[config.mk]
export PLATFORM = ihp-sg13g2
export DESIGN_NAME = serial_xor_n
export DESIGN_NICKNAME = d
export VERILOG_FILES = /design/src/rtl/serial_pkg.sv /design/src/rtl/serial_bit_engine.sv /design/src/rtl/serial_xor_n.sv
export SDC_FILE = /design/constraint.sdc
export NUM_CORES = 1
export LEC_CHECK = 0
export ABC_CLOCK_PERIOD_IN_PS = 1400
export BUFFER_PORTS_ARGS = -buffer_cell sg13g2_buf_4
export CAP_MARGIN = 20
export CORE_MARGIN = 25
export CORE_UTILIZATION = 47
export DETAILED_ROUTE_END_ITERATION = 8
export GPL_ROUTABILITY_DRIVEN = 1
export HOLD_SLACK_MARGIN = 0.15
export PLACE_DENSITY = 0.68
export SLEW_MARGIN = 10
export SYNTH_ARGS = -nofsm -noshare
export SYNTH_HDL_FRONTEND = slang
export SYNTH_SLANG_ARGS = --single-unit
[constraint.sdc]
create_clock -name clk -period 1.4 [get_ports clk]
set_input_delay 0.07 -clock clk [delete_from_list [all_inputs] [get_ports clk]]
set_output_delay 0.07 -clock clk [all_outputs]
set_load 0.01 [all_outputs]
[src/rtl/serial_pkg.sv]
// Shared types for the serial bitwise XOR/XNOR unit: FSM states, operating mode
// and the bit-index width helper.
package serial_pkg;

    typedef enum logic [2:0] {
        IDLE = 3'd0,
        S0   = 3'd1,
        S1   = 3'd2,
        S2   = 3'd3,
        S3   = 3'd4,
        DONE = 3'd5
    } state_t;

    typedef enum logic {
        MODE_XOR  = 1'b0,
        MODE_XNOR = 1'b1
    } mode_t;

    // A one-bit operand still needs a one-bit index register.
    function automatic int idx_width(input int w);
        return (w > 1) ? $clog2(w) : 1;
    endfunction

endpackage

[src/rtl/serial_bit_engine.sv]
// Single-bit evaluator: builds a[i] XOR b[i] from NOT/AND/OR over a 2-bit scratch
// store across the S0..S3 micro-steps, then applies the XNOR inversion.
module serial_bit_engine
    import serial_pkg::*;
(
    input  logic   clk,
    input  logic   rstn,
    input  state_t i_step,
    input  logic   i_a_bit,
    input  logic   i_b_bit,
    input  mode_t  i_mode,
    output logic   o_r_bit
);

    logic r_m0;
    logic r_m1;

    always_ff @(posedge clk or negedge rstn) begin
        if (!rstn) begin
            r_m0 <= 1'b0;
            r_m1 <= 1'b0;
        end else begin
            case (i_step)
                S0:      r_m0 <= ~i_b_bit;
                S1:      r_m0 <= r_m0 & i_a_bit;
                S2:      r_m1 <= ~i_a_bit;
                default: ;
            endcase
        end
    end

    // m0 = a & ~b, m1 = ~a; (m1 & b) completes the other half of the XOR.
    assign o_r_bit = (r_m0 | (r_m1 & i_b_bit)) ^ logic'(i_mode);

endmodule

[src/rtl/serial_xor_n.sv]
// Serial WIDTH-bit XOR/XNOR: latches operands on start, evaluates one bit per
// four-cycle micro-sequence LSB first, and presents the word with a done pulse.
//
//   state | meaning
//   IDLE  | waiting for start
//   S0    | m0 <= ~b[i]
//   S1    | m0 <= m0 & a[i]
//   S2    | m1 <= ~a[i]
//   S3    | r[i] <= result bit; advance index or finish
//   DONE  | one-cycle done pulse, y updated; start accepted here too
module serial_xor_n
    import serial_pkg::*;
#(
    parameter int WIDTH = 8
) (
    input  logic             clk,
    input  logic             rstn,
    input  logic             start,
    input  logic             mode,
    input  logic [WIDTH-1:0] a,
    input  logic [WIDTH-1:0] b,
    output logic             busy,
    output logic             done,
    output logic [WIDTH-1:0] y
);

    localparam int            IW       = idx_width(WIDTH);
    localparam logic [IW-1:0] LAST_IDX = IW'(WIDTH - 1);

    state_t           r_state;
    state_t           w_next;
    logic [IW-1:0]    r_idx;
    logic [WIDTH-1:0] r_a;
    logic [WIDTH-1:0] r_b;
    mode_t            r_mode;
    logic [WIDTH-1:0] r_r;
    logic [WIDTH-1:0] r_y;
    logic [WIDTH-1:0] w_r_merged;
    logic             w_accept;
    logic             w_last;
    logic             w_rbit;

    always_comb begin
        w_accept = start && ((r_state == IDLE) || (r_state == DONE));
        w_last   = (r_idx == LAST_IDX);
    end

    always_comb begin
        w_next = IDLE;
        case (r_state)
            IDLE, DONE: w_next = w_accept ? S0 : IDLE;
            S0:         w_next = S1;
            S1:         w_next = S2;
            S2:         w_next = S3;
            S3:         w_next = w_last ? DONE : S0;
            default:    w_next = IDLE;
        endcase
    end

    always_ff @(posedge clk or negedge rstn) begin
        if (!rstn) begin
            r_state <= IDLE;
        end else begin
            r_state <= w_next;
        end
    end

    // The final bit is merged here so y can load in the same S3 edge.
    always_comb begin
        w_r_merged        = r_r;
        w_r_merged[r_idx] = w_rbit;
    end

    always_ff @(posedge clk or negedge rstn) begin
        if (!rstn) begin
            r_idx  <= '0;
            r_a    <= '0;
            r_b    <= '0;
            r_mode <= MODE_XOR;
            r_r    <= '0;
            r_y    <= '0;
        end else begin
            if (w_accept) begin
                r_a    <= a;
                r_b    <= b;
                r_mode <= mode_t'(mode);
                r_idx  <= '0;
            end
            if (r_state == S3) begin
                r_r <= w_r_merged;
                if (w_last) begin
                    r_y <= w_r_merged;
                end else begin
                    r_idx <= r_idx + IW'(1);
                end
            end
        end
    end

    serial_bit_engine u_engine (
        .clk     (clk),
        .rstn    (rstn),
        .i_step  (r_state),
        .i_a_bit (r_a[r_idx]),
        .i_b_bit (r_b[r_idx]),
        .i_mode  (r_mode),
        .o_r_bit (w_rbit)
    );

    assign busy = (r_state == S0) || (r_state == S1) ||
                  (r_state == S2) || (r_state == S3);
    assign done = (r_state == DONE);
    assign y    = r_y;

endmodule

## Word-level counts from Yosys, hierarchy flattened

Index checks and enable logic that the tools add are counted.

| word-level totals | value |
|---|---|
| bits in registers | 41 |
| output and inout port bits | 10 |
| logic and storage cells | 48 |

| operators by class | value |
|---|---|
| eq/ne operators | 6 |
| muxes and demuxes | 14 |
| bitwise logic cells | 6 |
| order comparisons | 2 |
| add/sub/neg operators | 1 |
| reduce and logical (&&, ||, !) cells | 10 |

Operators by type and width:

| kind | number |
|---|---|
| $pmux W3 S5 | 1 |
| $mux W3 | 4 |
| $eq A3 B3 Y1 const B | 3 |
| $bwmux W8 | 1 |
| $bmux W1 S3 | 2 |
| $eq A3 B2 Y1 const B | 2 |
| $logic_or A1 B1 Y1 | 4 |
| $lt A3 B4 Y1 const B | 1 |
| $mux W1 | 4 |
| $add A3 B1 Y3 const B | 1 |
| $demux W1 S3 | 1 |
| $eq A3 B1 Y1 const B | 1 |
| $ge A3 B1 Y1 const B | 1 |
| $logic_not A3 Y1 | 1 |
| $and A1 B1 Y1 | 2 |
| $logic_and A1 B1 Y1 | 2 |
| $not A1 Y1 | 2 |
| $pmux W1 S2 | 1 |
| $reduce_and A2 Y1 | 1 |
| $reduce_bool A2 Y1 | 1 |
| $reduce_or A2 Y1 | 1 |
| $or A1 B1 Y1 | 1 |
| $xor A1 B1 Y1 | 1 |

## Longest topological paths before layout

Gate-level depths: netlist (run 1).

| logic depth | value |
|---|---|
| word-level depth | 6 |
| gate-level depth with buffers | 6 |
| gate-level depth less buffers | 4 |

## Hierarchy

A second synthesis (run 1) with hierarchy kept.

| unflattened totals | value |
|---|---|
| cell total of the unflattened synthesis | 144 |
| area, all modules | 3,383.9 um^2 |

By module, submodules not included:

| module | times used | area each (um^2) | cells each |
|---|---|---|---|
| serial_xor_n | 1 | 3,171.6 | 130 |
| serial_bit_engine | 1 | 212.3 | 14 |

## Least setup slack after synthesis (run 1)

OpenSTA, ideal clock, no wires.

| timing path | value |
|---|---|
| path type | register to register |
| from | register r_idx[0] |
| to | register r_r[5] |
| buffers on the path | 2 |
| required time | 1.279 ns |
| cell stages (with the launch flop) | 7 |
| library setup time | 0.121 ns |
| setup slack | 0.357 ns |
| data arrival time | 0.921 ns |
| clock period less this slack | 1.043 ns |
| path through | dfrbpq_1 mux4_1 mux2_1 buf_2 buf_8 nand3b_1 nand4_1 |

| between the ends | value |
|---|---|
| longest elaborated chain between the ends | 6 |
| elaborated cells on any way between the ends | 11 |
| those cells by class | 2 x order compare; 5 x mux; 3 x bitwise; 1 x reduce/logical |

Ends and longest elaborated chain:

| element | line | text |
|---|---|---|
| start, declared | serial_xor_n.sv:32 | `logic [IW-1:0] r_idx;` |
| start signal, assigned | serial_xor_n.sv:94 | `r_idx <= r_idx + IW'(1);` |
| $bmux W1 S3 | serial_xor_n.sv:105 | `.i_b_bit (r_b[r_idx]),` |
| $mux W1 (implied by the code) | serial_xor_n.sv:105 |  |
| $and A1 B1 Y1 | serial_bit_engine.sv:33 | `assign o_r_bit = (r_m0 \| (r_m1 & i_b_bit)) ^ logic'(i_mode);` |
| $or A1 B1 Y1 | serial_bit_engine.sv:33 |  |
| $xor A1 B1 Y1 | serial_bit_engine.sv:33 |  |
| $bwmux W8 (*) | serial_xor_n.sv:71 | `w_r_merged[r_idx] = w_rbit;` |
| end signal, assigned | serial_xor_n.sv:90 | `r_r <= w_r_merged;` |
| end, declared | serial_xor_n.sv:36 | `logic [WIDTH-1:0] r_r;` |

Every way passes the cells marked *; elsewhere a longest branch is shown, timed or not. The select of a mux whose other input is x is not followed.
A chain may end at the register's enable or synchronous reset.

## Final worst setup path (run 1)

| timing path | value |
|---|---|
| from | register r_state[2] |
| to | register r_b[2] |

| between the ends | value |
|---|---|
| longest elaborated chain between the ends | 3 |
| elaborated cells on any way between the ends | 4 |
| those cells by class | 1 x eq/ne; 3 x reduce/logical |

Ends and longest elaborated chain:

| element | line | text |
|---|---|---|
| start, declared | serial_xor_n.sv:30 | `state_t r_state;` |
| start signal, assigned | serial_xor_n.sv:64 | `r_state <= w_next;` |
| $eq A3 B3 Y1 / $logic_not A3 Y1 (equally long branches) | serial_xor_n.sv:44 | `w_accept = start && ((r_state == IDLE) \|\| (r_state == DONE));` |
| $logic_or A1 B1 Y1 (*) | serial_xor_n.sv:44 |  |
| $logic_and A1 B1 Y1 (*) | serial_xor_n.sv:44 |  |
| end signal, assigned | serial_xor_n.sv:78 | `r_b <= '0;` |
| end signal, assigned | serial_xor_n.sv:85 | `r_b <= b;` |
| end, declared | serial_xor_n.sv:34 | `logic [WIDTH-1:0] r_b;` |

Every way passes the cells marked *; elsewhere a longest branch is shown, timed or not.

==> impl_metrics.json, run 1 <==
{
  "dieArea_um2": 20000,
  "ys_types": 31,
  "place_inst": 224,
  "power.share.clock_pct": 11.3,
  "start_kind": "flip-flop",
  "swShare_pct": 24.9,
  "groute.usage.overall_pct": 4.77,
  "numPortBuffers": 29,
  "syn_avg_cell_area_um2": 20.9,
  "gp_congestion": 0.486,
  "cts_num_sinks": 40,
  "holdCritPathClass": "flip-flop to flip-flop",
  "arrival_ns": 1.35,
  "crit_path_end_kind": "flip-flop",
  "holdWs_ns": 0.313,
  "worstPathCellList": "nor2b_1, nor4_2, buf_8, mux2_1",
  "drc_errors": 0,
  "instances_no_fill": 252,
  "antenna_found_initial": 0,
  "cts_buffers": 9,
  "dp_slack_ns": 0.171,
  "initial_core_util_pct": 49.6,
  "fmax_mhz": 806,
  "criticalPathCategory": "flip-flop to flip-flop",
  "hold_viol": 0,
  "p_comb_share_pct": 33.0,
  "avgRoutedWirePerCell_um": 25.5,
  "n_fill_cell": 381,
  "total_power_mw": 4.23,
  "num_vias": 1509,
  "placementRows": 23,
  "final_cell_mix": "dfrbpq_1, mux2_1, buf_4",
  "netlist_area_um2": 3920,
  "fin_crit_sh_pct": 88.6,
  "grt_pass1_vias": 1677,
  "ys_ff_latch": 40,
  "detailed_place_hpwl_um": 4890,
  "p_seq_share_pct": 55.7,
  "slew_violations": 0,
  "finalWirelength_um": 6430,
  "yosysWarnings": 1,
  "p_int_mw": 3.18,
  "drt_iter0_drc": 77,
  "cts_max_level": 3,
  "die_height_um": 141,
  "crit_path_top_delay_cell": "nor4_2",
  "max_cap_violations": 0,
  "status": "finished clean",
  "r2r_setup_slack_ns": 0.16,
  "setup_viol": 0,
  "critPathRequiredTime_ns": 1.51,
  "slowest_delay_ns": 0.37,
  "vdd.ir_drop.worst_v": 0.0120,
  "p_per_area_nw_per_um2": 886,
  "stdcell_area_um2": 4780,
  "mostFrequentLayoutCell": "dfrbpq_1",
  "final.min_clock_period_ns": 1.24,
  "area_delta_synth_final_pct": 22.0,
  "cts_tree": "built",
  "slew_headroom_pct": 82.1,
  "final_antenna_net_count": 0,
  "clk_latency_ns": 0.22,
  "clockRootBuffer": "buf_4",
  "final_core_util_pct": 60.5,
  "fin_skew_ns": 0.00504,
  "synthCells": 187,
  "cts_buffer_depth": 2,
  "grt_pass1_wl_um": 10500,
  "clk_pin_slew_ns": 0.04,
  "grt_overflow": 0,
  "synth_nets": 207,
  "core_um2": 7890,
  "vias_per_cell": 5.99,
  "grt_start_max_net_pins": 9,
  "cp_max_fo": 8,
  "seq_area_frac_synth_pct": 50.0,
  "ctsResizeCount": 0,
  "switchingPower_mw": 1.05,
  "fin_nets": 274,
  "insertedDiodeCount": 0,
  "worst_slew_pin_slew_ns": 0.448,
  "ios": 30,
  "timing.final.ws_setup_ns": 0.159,
  "num_tap_cells": 0,
  "first_pass_iters": 4,
  "rsz0062_at_grt": "false",
  "drv_fanout": 0,
  "fin_setup_tns_ns": 0,
  "p_leak_nw": 232,
  "placed_area_um2": 4330,
  "drive_gt1_share_pct": 22.2,
  "die_w_um": 141
}
registers in the layout, summed over array words and instances (netlist names):
signal	cells
r_state	3
r_a	8
r_idx	3
r_mode	1
r_r	7
y	8
u_engine.r_m1	1
r_b	8
u_engine.r_m0	1
power groups by stage:
| stage | clock (mW) | sequential [mW] | combinational, mW |
|---|---|---|---|
| 3_5_place_dp | 0 | 2.38 | 1.37 |
| 6_report | 0.476 | 2.36 | 1.40 |
| 2_1_floorplan | 0 | 2.29 | 1.20 |
| 3_3_place_gp | 0 | 2.36 | 1.32 |
| 5_1_grt | 0.547 | 2.41 | 1.53 |
| 4_1_cts | 0.494 | 2.36 | 1.41 |
critical path: cells and delay by family (launching register included):
| family | cells | cell delay, ns |
|---|---|---|
| mux | 1 | 0.17 |
| buf+inv | 1 | 0.20 |
| simple gates | 2 | 0.49 |
| flops | 1 | 0.27 |
synth_stat cells (all sizes together):
cell type   n  area, µm²
nand2b      5       50.8
and2        2       18.1
nor4        9        196
a21o        2       25.4
nor3        4       43.5
nor2b       4       39.9
mux4        2       76.2
buf        10        169
and3        1       12.7
or2         1       9.07
a22oi       1       10.8
nand2      13       98.0
nand3       9       81.6
o21ai       1       9.07
nand4       8       87.1
a221oi      1       14.5
a21oi       5       45.4
nor2        5       39.9
inv        14       76.2
xnor2       2       29.0
dfrbpq     40       1960
mux2       39        708
nand3b      8        102
xor2        1       14.5
what timing repair did:
item,in CTS,in global routing
endpoints found under the hold margin,21,0
hold buffers,19,0
setup buffers,0,0
routing by layer:
layer / part of all wire (%) / global-route usage, % / up-vias / routed length, µm
Metal1: - / - / 834 / -
Metal4: 1.1 / 0 / 0 / 71
Metal5: 0 / 0 / - / 0
Metal3: 40 / 6.91 / 12 / 2550
Metal2: 59 / 12.9 / 663 / 3810
cells by family after synthesis:
group,count (synthesis),synth area share (%)
simple gates,69,19.9
mux,41,20.0
flops,40,50.0
buf+inv,24,6.26
compound gates,10,2.69
xor+xnor,3,1.11
path summary, 6_finish.rpt:
kind / endpoint / startpoint / cells past startpoint
min: y[4] / r_r[4] / 1
min reg2reg: y[4] / r_r[4] / 1
max: r_b[2] / r_state[2] / 4
max reg2reg: r_b[2] / r_state[2] / 4
min in group asynchronous: r_a[7] / rstn / 2
max in group asynchronous: y[7] / rstn / 4
layout make-up:
cell class	count	area [µm²]	area share (%)
clock buffers	9	131	2.74
flip-flops and latches	40	1960	41.0
inverters	14	76.2	1.60
multi-input cells	123	1710	35.8
repair buffers	66	898	18.8
No activity file was read; power rests on OpenSTA's default activity.
==> run 2, diff against run 1 <==
--- a/config.mk
+++ b/config.mk
@@ -8,12 +8,14 @@
 export ABC_CLOCK_PERIOD_IN_PS = 1400
 export BUFFER_PORTS_ARGS = -buffer_cell sg13g2_buf_4
 export CAP_MARGIN = 20
+export CELL_PAD_IN_SITES_DETAIL_PLACEMENT = 1
+export CELL_PAD_IN_SITES_GLOBAL_PLACEMENT = 2
 export CORE_MARGIN = 25
-export CORE_UTILIZATION = 47
+export CORE_UTILIZATION = 41
 export DETAILED_ROUTE_END_ITERATION = 8
 export GPL_ROUTABILITY_DRIVEN = 1
 export HOLD_SLACK_MARGIN = 0.15
-export PLACE_DENSITY = 0.68
+export PLACE_DENSITY_LB_ADDON = 0.3
 export SLEW_MARGIN = 10
 export SYNTH_ARGS = -nofsm -noshare
 export SYNTH_HDL_FRONTEND = slang
==> run 2 against run 1 <==
  * Non-clock buffer count grew 2
  * Hold slack gained 0.0038 ns
  * Largest cell class unchanged
  * Maximum frequency shrank 2.3%
  * Die area grew 9.3%
  * Power grew 1.8%
  * Setup slack lost 0.029 ns
  * Flip-flop and latch count is the same
  * Routed wire length grew 8.3%
  * Global-route usage is essentially flat
  * Via count grew 5.6%
==> impl_metrics.json, run 2 (synthesized netlist as in run 1, its figures left out) <==
{
  "insertedDiodeCount": 0,
  "fin_setup_tns_ns": 0,
  "r2r_setup_slack_ns": 0.13,
  "finalWirelength_um": 6960,
  "die_w_um": 148,
  "clk_latency_ns": 0.23,
  "core_um2": 9160,
  "p_int_mw": 3.20,
  "clk_pin_slew_ns": 0.04,
  "cts_tree": "built",
  "swShare_pct": 25.7,
  "grt_pass1_wl_um": 11500,
  "worstReg2RegStart": "r_idx[1]",
  "holdWs_ns": 0.317,
  "endpoint": "u_engine.r_m1",
  "vdd.ir_drop.worst_v": 0.00959,
  "drv_fanout": 0,
  "p_leak_nw": 285,
  "holdCritPathClass": "flip-flop to flip-flop",
  "crit_start": "r_idx[1]",
  "slew_headroom_pct": 88.9,
  "area_delta_synth_final_pct": 22.9,
  "num_tap_cells": 0,
  "cts_buffer_depth": 2,
  "timing.final.ws_setup_ns": 0.131,
  "gp_congestion": 0.475,
  "final_cell_mix": "dfrbpq_1, mux2_1, buf_4",
  "cts_buffers": 9,
  "drc_errors": 0,
  "dieArea_um2": 21800,
  "setup_viol": 0,
  "critPathRequiredTime_ns": 1.51,
  "cp_max_fo": 8,
  "die_height_um": 148,
  "num_vias": 1593,
  "p_comb_share_pct": 33.8,
  "final_antenna_net_count": 0,
  "avgRoutedWirePerCell_um": 27.4,
  "first_pass_iters": 4,
  "ios": 30,
  "mostFrequentLayoutCell": "dfrbpq_1",
  "fmax_mhz": 788,
  "initial_core_util_pct": 42.7,
  "clockRootBuffer": "buf_4",
  "crit_path_end_kind": "flip-flop",
  "hold_viol": 0,
  "criticalPathCategory": "flip-flop to flip-flop",
  "max_cap_violations": 0,
  "rsz0062_at_grt": "false",
  "final.min_clock_period_ns": 1.27,
  "antenna_found_initial": 0,
  "status": "finished clean",
  "p_seq_share_pct": 54.8,
  "reg2reg_to": "u_engine.r_m1",
  "drt_iter0_drc": 108,
  "placementRows": 25,
  "grt_pass1_vias": 1748,
  "vias_per_cell": 6.27,
  "groute.usage.overall_pct": 4.79,
  "slew_violations": 0,
  "cts_max_level": 3,
  "arrival_ns": 1.38,
  "grt_overflow": 0,
  "switchingPower_mw": 1.11,
  "ctsResizeCount": 0,
  "drive_gt1_share_pct": 22.4,
  "numPortBuffers": 29,
  "fin_nets": 276,
  "dp_slack_ns": 0.109,
  "start_kind": "flip-flop",
  "fin_skew_ns": 0.00357,
  "p_per_area_nw_per_um2": 895,
  "detailed_place_hpwl_um": 5370,
  "worst_slew_pin_slew_ns": 0.279,
  "grt_start_max_net_pins": 9,
  "cts_num_sinks": 40,
  "power.share.clock_pct": 11.4,
  "reg2regPathDepth": 5,
  "fin_crit_sh_pct": 90.7
}
## run 2: layer usage
metal	vias up	wire length, µm	GRT usage, %
Metal5	-	8	0
Metal4	4	117	0
Metal1	839	-	-
Metal3	27	2800	6.59
Metal2	723	4040	13.4
## run 2: through the flow
| stage | instances | power [mW] | utilization, % | cell area (µm²) |
|---|---|---|---|---|
| floorplan | 187 | 3.50 | - | 3920 |
| global placement | 224 | 3.71 | 47.4 | 4340 |
| detailed placement | 224 | 3.78 | 47.4 | 4340 |
| CTS | 252 | 4.31 | 52.2 | 4780 |
| global route | 254 | 4.56 | 52.5 | 4810 |
| finish | 254 | 4.31 | 52.5 | 4810 |
## run 2: area by class of cell
class	count	area, µm²
Fill cell	578	4350
Sequential cell	40	1960
Multi-Input combinational cell	123	1710
Timing Repair Buffer	68	934
Clock buffer	9	131
Inverter	14	76.2
## run 2: worst min path at each step
stage	endpoint	cells past startpoint	startpoint	slack, ns
final	y[0]	1	r_r[0]	0.32
after floorplan	r_a[0]	0	rstn	0.17
after CTS	y[1]	1	r_r[1]	0.32
after detailed placement	r_mode	3	mode	0.24
after global routing	y[0]	1	r_r[0]	0.33
after global placement	r_mode	3	mode	0.23
## run 2: critical path, stage by stage (launching register included)
cell	delay [ns]
dfrbpq_1	0.30
buf_1	0.19
mux2_1	0.19
mux2_1	0.12
a221oi_1	0.20
mux2_1	0.15
## run 2: repair_timing
action,in CTS,in global routing
setup buffers,0,2
endpoints found under the setup margin,0,15
hold buffers,19,0
hold endpoints to repair,22,0
## run 2: power groups by stage
stage	Clock, mW	Combinational [mW]	Sequential, mW
floorplan	0	1.20	2.29
global placement	0	1.35	2.37
detailed placement	0	1.40	2.39
CTS	0.504	1.43	2.37
global route	0.559	1.60	2.40
finish	0.492	1.46	2.36
==> run 3, diff against run 2 <==
--- a/config.mk
+++ b/config.mk
@@ -6,12 +6,12 @@
 export NUM_CORES = 1
 export LEC_CHECK = 0
 export ABC_CLOCK_PERIOD_IN_PS = 1400
-export BUFFER_PORTS_ARGS = -buffer_cell sg13g2_buf_4
+export BUFFER_PORTS_ARGS = -buffer_cell sg13g2_buf_2
 export CAP_MARGIN = 20
 export CELL_PAD_IN_SITES_DETAIL_PLACEMENT = 1
-export CELL_PAD_IN_SITES_GLOBAL_PLACEMENT = 2
+export CELL_PAD_IN_SITES_GLOBAL_PLACEMENT = 1
 export CORE_MARGIN = 25
-export CORE_UTILIZATION = 41
+export CORE_UTILIZATION = 47
 export DETAILED_ROUTE_END_ITERATION = 8
 export GPL_ROUTABILITY_DRIVEN = 1
 export HOLD_SLACK_MARGIN = 0.15
==> run 3 against run 2 <==
  * Hold slack worse by 0.0029 ns
  * First-iteration DRC count is 4.6% higher
  * Clock-buffer cell count stayed put
  * Flip-flop and latch count stayed put
  * Via count is 0.19% lower
  * Clock power is 3% lower
  * Cell count is 0.39% lower
  * Sequential power hardly changed
  * Register-to-register slack worse by 0.04 ns
  * Final area is 4.3% lower
  * Non-clock buffer count is 1 lower
  * Clock skew is 0.0030 ns higher
==> impl_metrics.json, run 3 (synthesized netlist as in run 1, its figures left out) <==
{
  "critPathRequiredTime_ns": 1.51,
  "crit_path_top_delay_cell": "dfrbpq_1",
  "die_height_um": 141,
  "status": "finished clean",
  "switchingPower_mw": 1.10,
  "max_cap_violations": 0,
  "drive_gt1_share_pct": 22.9,
  "drv_fanout": 0,
  "postCtsSetupRepairBufs": 0,
  "grt_pass1_vias": 1759,
  "antenna_found_initial": 0,
  "first_pass_iters": 3,
  "cts_buffers": 9,
  "die_w_um": 141,
  "worstPathCellList": "buf_1, mux2_1, mux2_1, a221oi_1, mux2_1",
  "slowest_delay_ns": 0.29,
  "placementRows": 23,
  "final_antenna_net_count": 0,
  "ctsResizeCount": 0,
  "crit_path_end_kind": "flip-flop",
  "cts_num_sinks": 40,
  "cp_max_fo": 7,
  "finalWirelength_um": 7080,
  "final.min_clock_period_ns": 1.31,
  "insertedDiodeCount": 0,
  "place_inst": 225,
  "fin_nets": 275,
  "power.share.clock_pct": 11.3,
  "groute.usage.overall_pct": 5.21,
  "swShare_pct": 25.9,
  "drc_errors": 0,
  "arrival_ns": 1.42,
  "slew_violations": 0,
  "initial_core_util_pct": 49.6,
  "gp_congestion": 0.496,
  "hold_viol": 0,
  "fin_skew_ns": 0.00653,
  "total_power_mw": 4.23,
  "p_seq_share_pct": 55.9,
  "fin_crit_sh_pct": 93.5,
  "p_leak_nw": 213,
  "grt_overflow": 0,
  "crit_family": "multiplexers",
  "rsz0062_at_grt": "false",
  "dieArea_um2": 20000,
  "p_per_area_nw_per_um2": 919,
  "r2r_setup_slack_ns": 0.09,
  "grt_start_max_net_pins": 9,
  "setup_viol": 0,
  "mostFrequentLayoutCell": "dfrbpq_1",
  "placed_area_um2": 4160,
  "num_vias": 1590,
  "detailed_place_hpwl_um": 5410,
  "clk_latency_ns": 0.23,
  "ios": 30,
  "vdd.ir_drop.worst_v": 0.00961,
  "cts_buffer_depth": 2,
  "holdCritPathClass": "flip-flop to flip-flop",
  "critPathBufInv": 1,
  "p_comb_share_pct": 32.8,
  "area_delta_synth_final_pct": 17.6,
  "slew_headroom_pct": 89.2,
  "num_tap_cells": 0,
  "start_kind": "flip-flop",
  "vias_per_cell": 6.28,
  "worst_slew_pin_slew_ns": 0.271,
  "critPathMostFrequentCell": "mux2_1",
  "cts_hold_buf": 19,
  "criticalPathCategory": "flip-flop to flip-flop",
  "drt_iter0_drc": 113,
  "clk_pin_slew_ns": 0.04,
  "numPortBuffers": 29,
  "clockRootBuffer": "buf_4",
  "avgRoutedWirePerCell_um": 28.0,
  "core_um2": 7890,
  "stdcell_area_um2": 4600,
  "instances_no_fill": 253,
  "grt_pass1_wl_um": 11500,
  "fmax_mhz": 764,
  "cts_max_level": 3,
  "p_int_mw": 3.13,
  "final_cell_mix": "dfrbpq_1, mux2_1, buf_2",
  "cts_tree": "built",
  "fin_setup_tns_ns": 0
}
-- run 3: cell types whose count changed in the layout (fill, tap and decap cells not counted), sizes merged --
| cell | previous run | this run |
|---|---|---|
| buf | 58 | 57 |
-- run 3: area by class of cell --
type                       count  area, µm²
fill                         483       3280
sequential                    40       1960
multi-input combinational    123       1710
timing repair buffer          67        728
clock buffer                   9        131
inverter                      14       76.2
-- run 3: path summary, 6_finish.rpt --
kind,depth (start not counted),start,endpoint
max,5,r_idx[0],u_engine.r_m1
min,1,r_r[2],y[2]
max reg2reg,5,r_idx[0],u_engine.r_m1
min reg2reg,1,r_r[2],y[2]
max in group asynchronous,4,rstn,r_state[2]
min in group asynchronous,2,rstn,r_b[2]
-- run 3: worst reg2reg max path, stage by stage, from the launching register on --
cell and delay, ns:
dfrbpq_1 0.29, buf_1 0.21, mux2_1 0.20, mux2_1 0.12, a221oi_1 0.22, mux2_1 0.15
-- run 3: per-layer routing --
metal	vias up	share of wire [%]	GRT usage, %	routed length (µm)
Metal1	834	-	-	-
Metal5	-	0	0	0
Metal4	0	0.93	0	66
Metal2	746	59	14.6	4210
Metal3	10	40	7.10	2800
-- run 3: power by group through the flow --
stage                     combinational [mW]  sequential [mW]  clock (mW)
after floorplan                         1.20             2.29           0
after global placement                  1.28             2.37           0
after detailed placement                1.35             2.39           0
after CTS                               1.39             2.37       0.486
after global routing                    1.51             2.41       0.532
final                                   1.39             2.36       0.478
-- run 3: through the flow --
stage | hold WS [ns] | utilization, % | setup WS (ns)
6_report | 0.314 | 58.4 | 0.0906
4_1_cts | 0.318 | 58.4 | 0.0981
2_1_floorplan | 0.166 | - | 0.357
3_5_place_dp | 0.254 | 52.8 | 0.112
3_3_place_gp | 0.241 | 52.8 | 0.189
5_1_grt | 0.331 | 58.4 | 0.0186
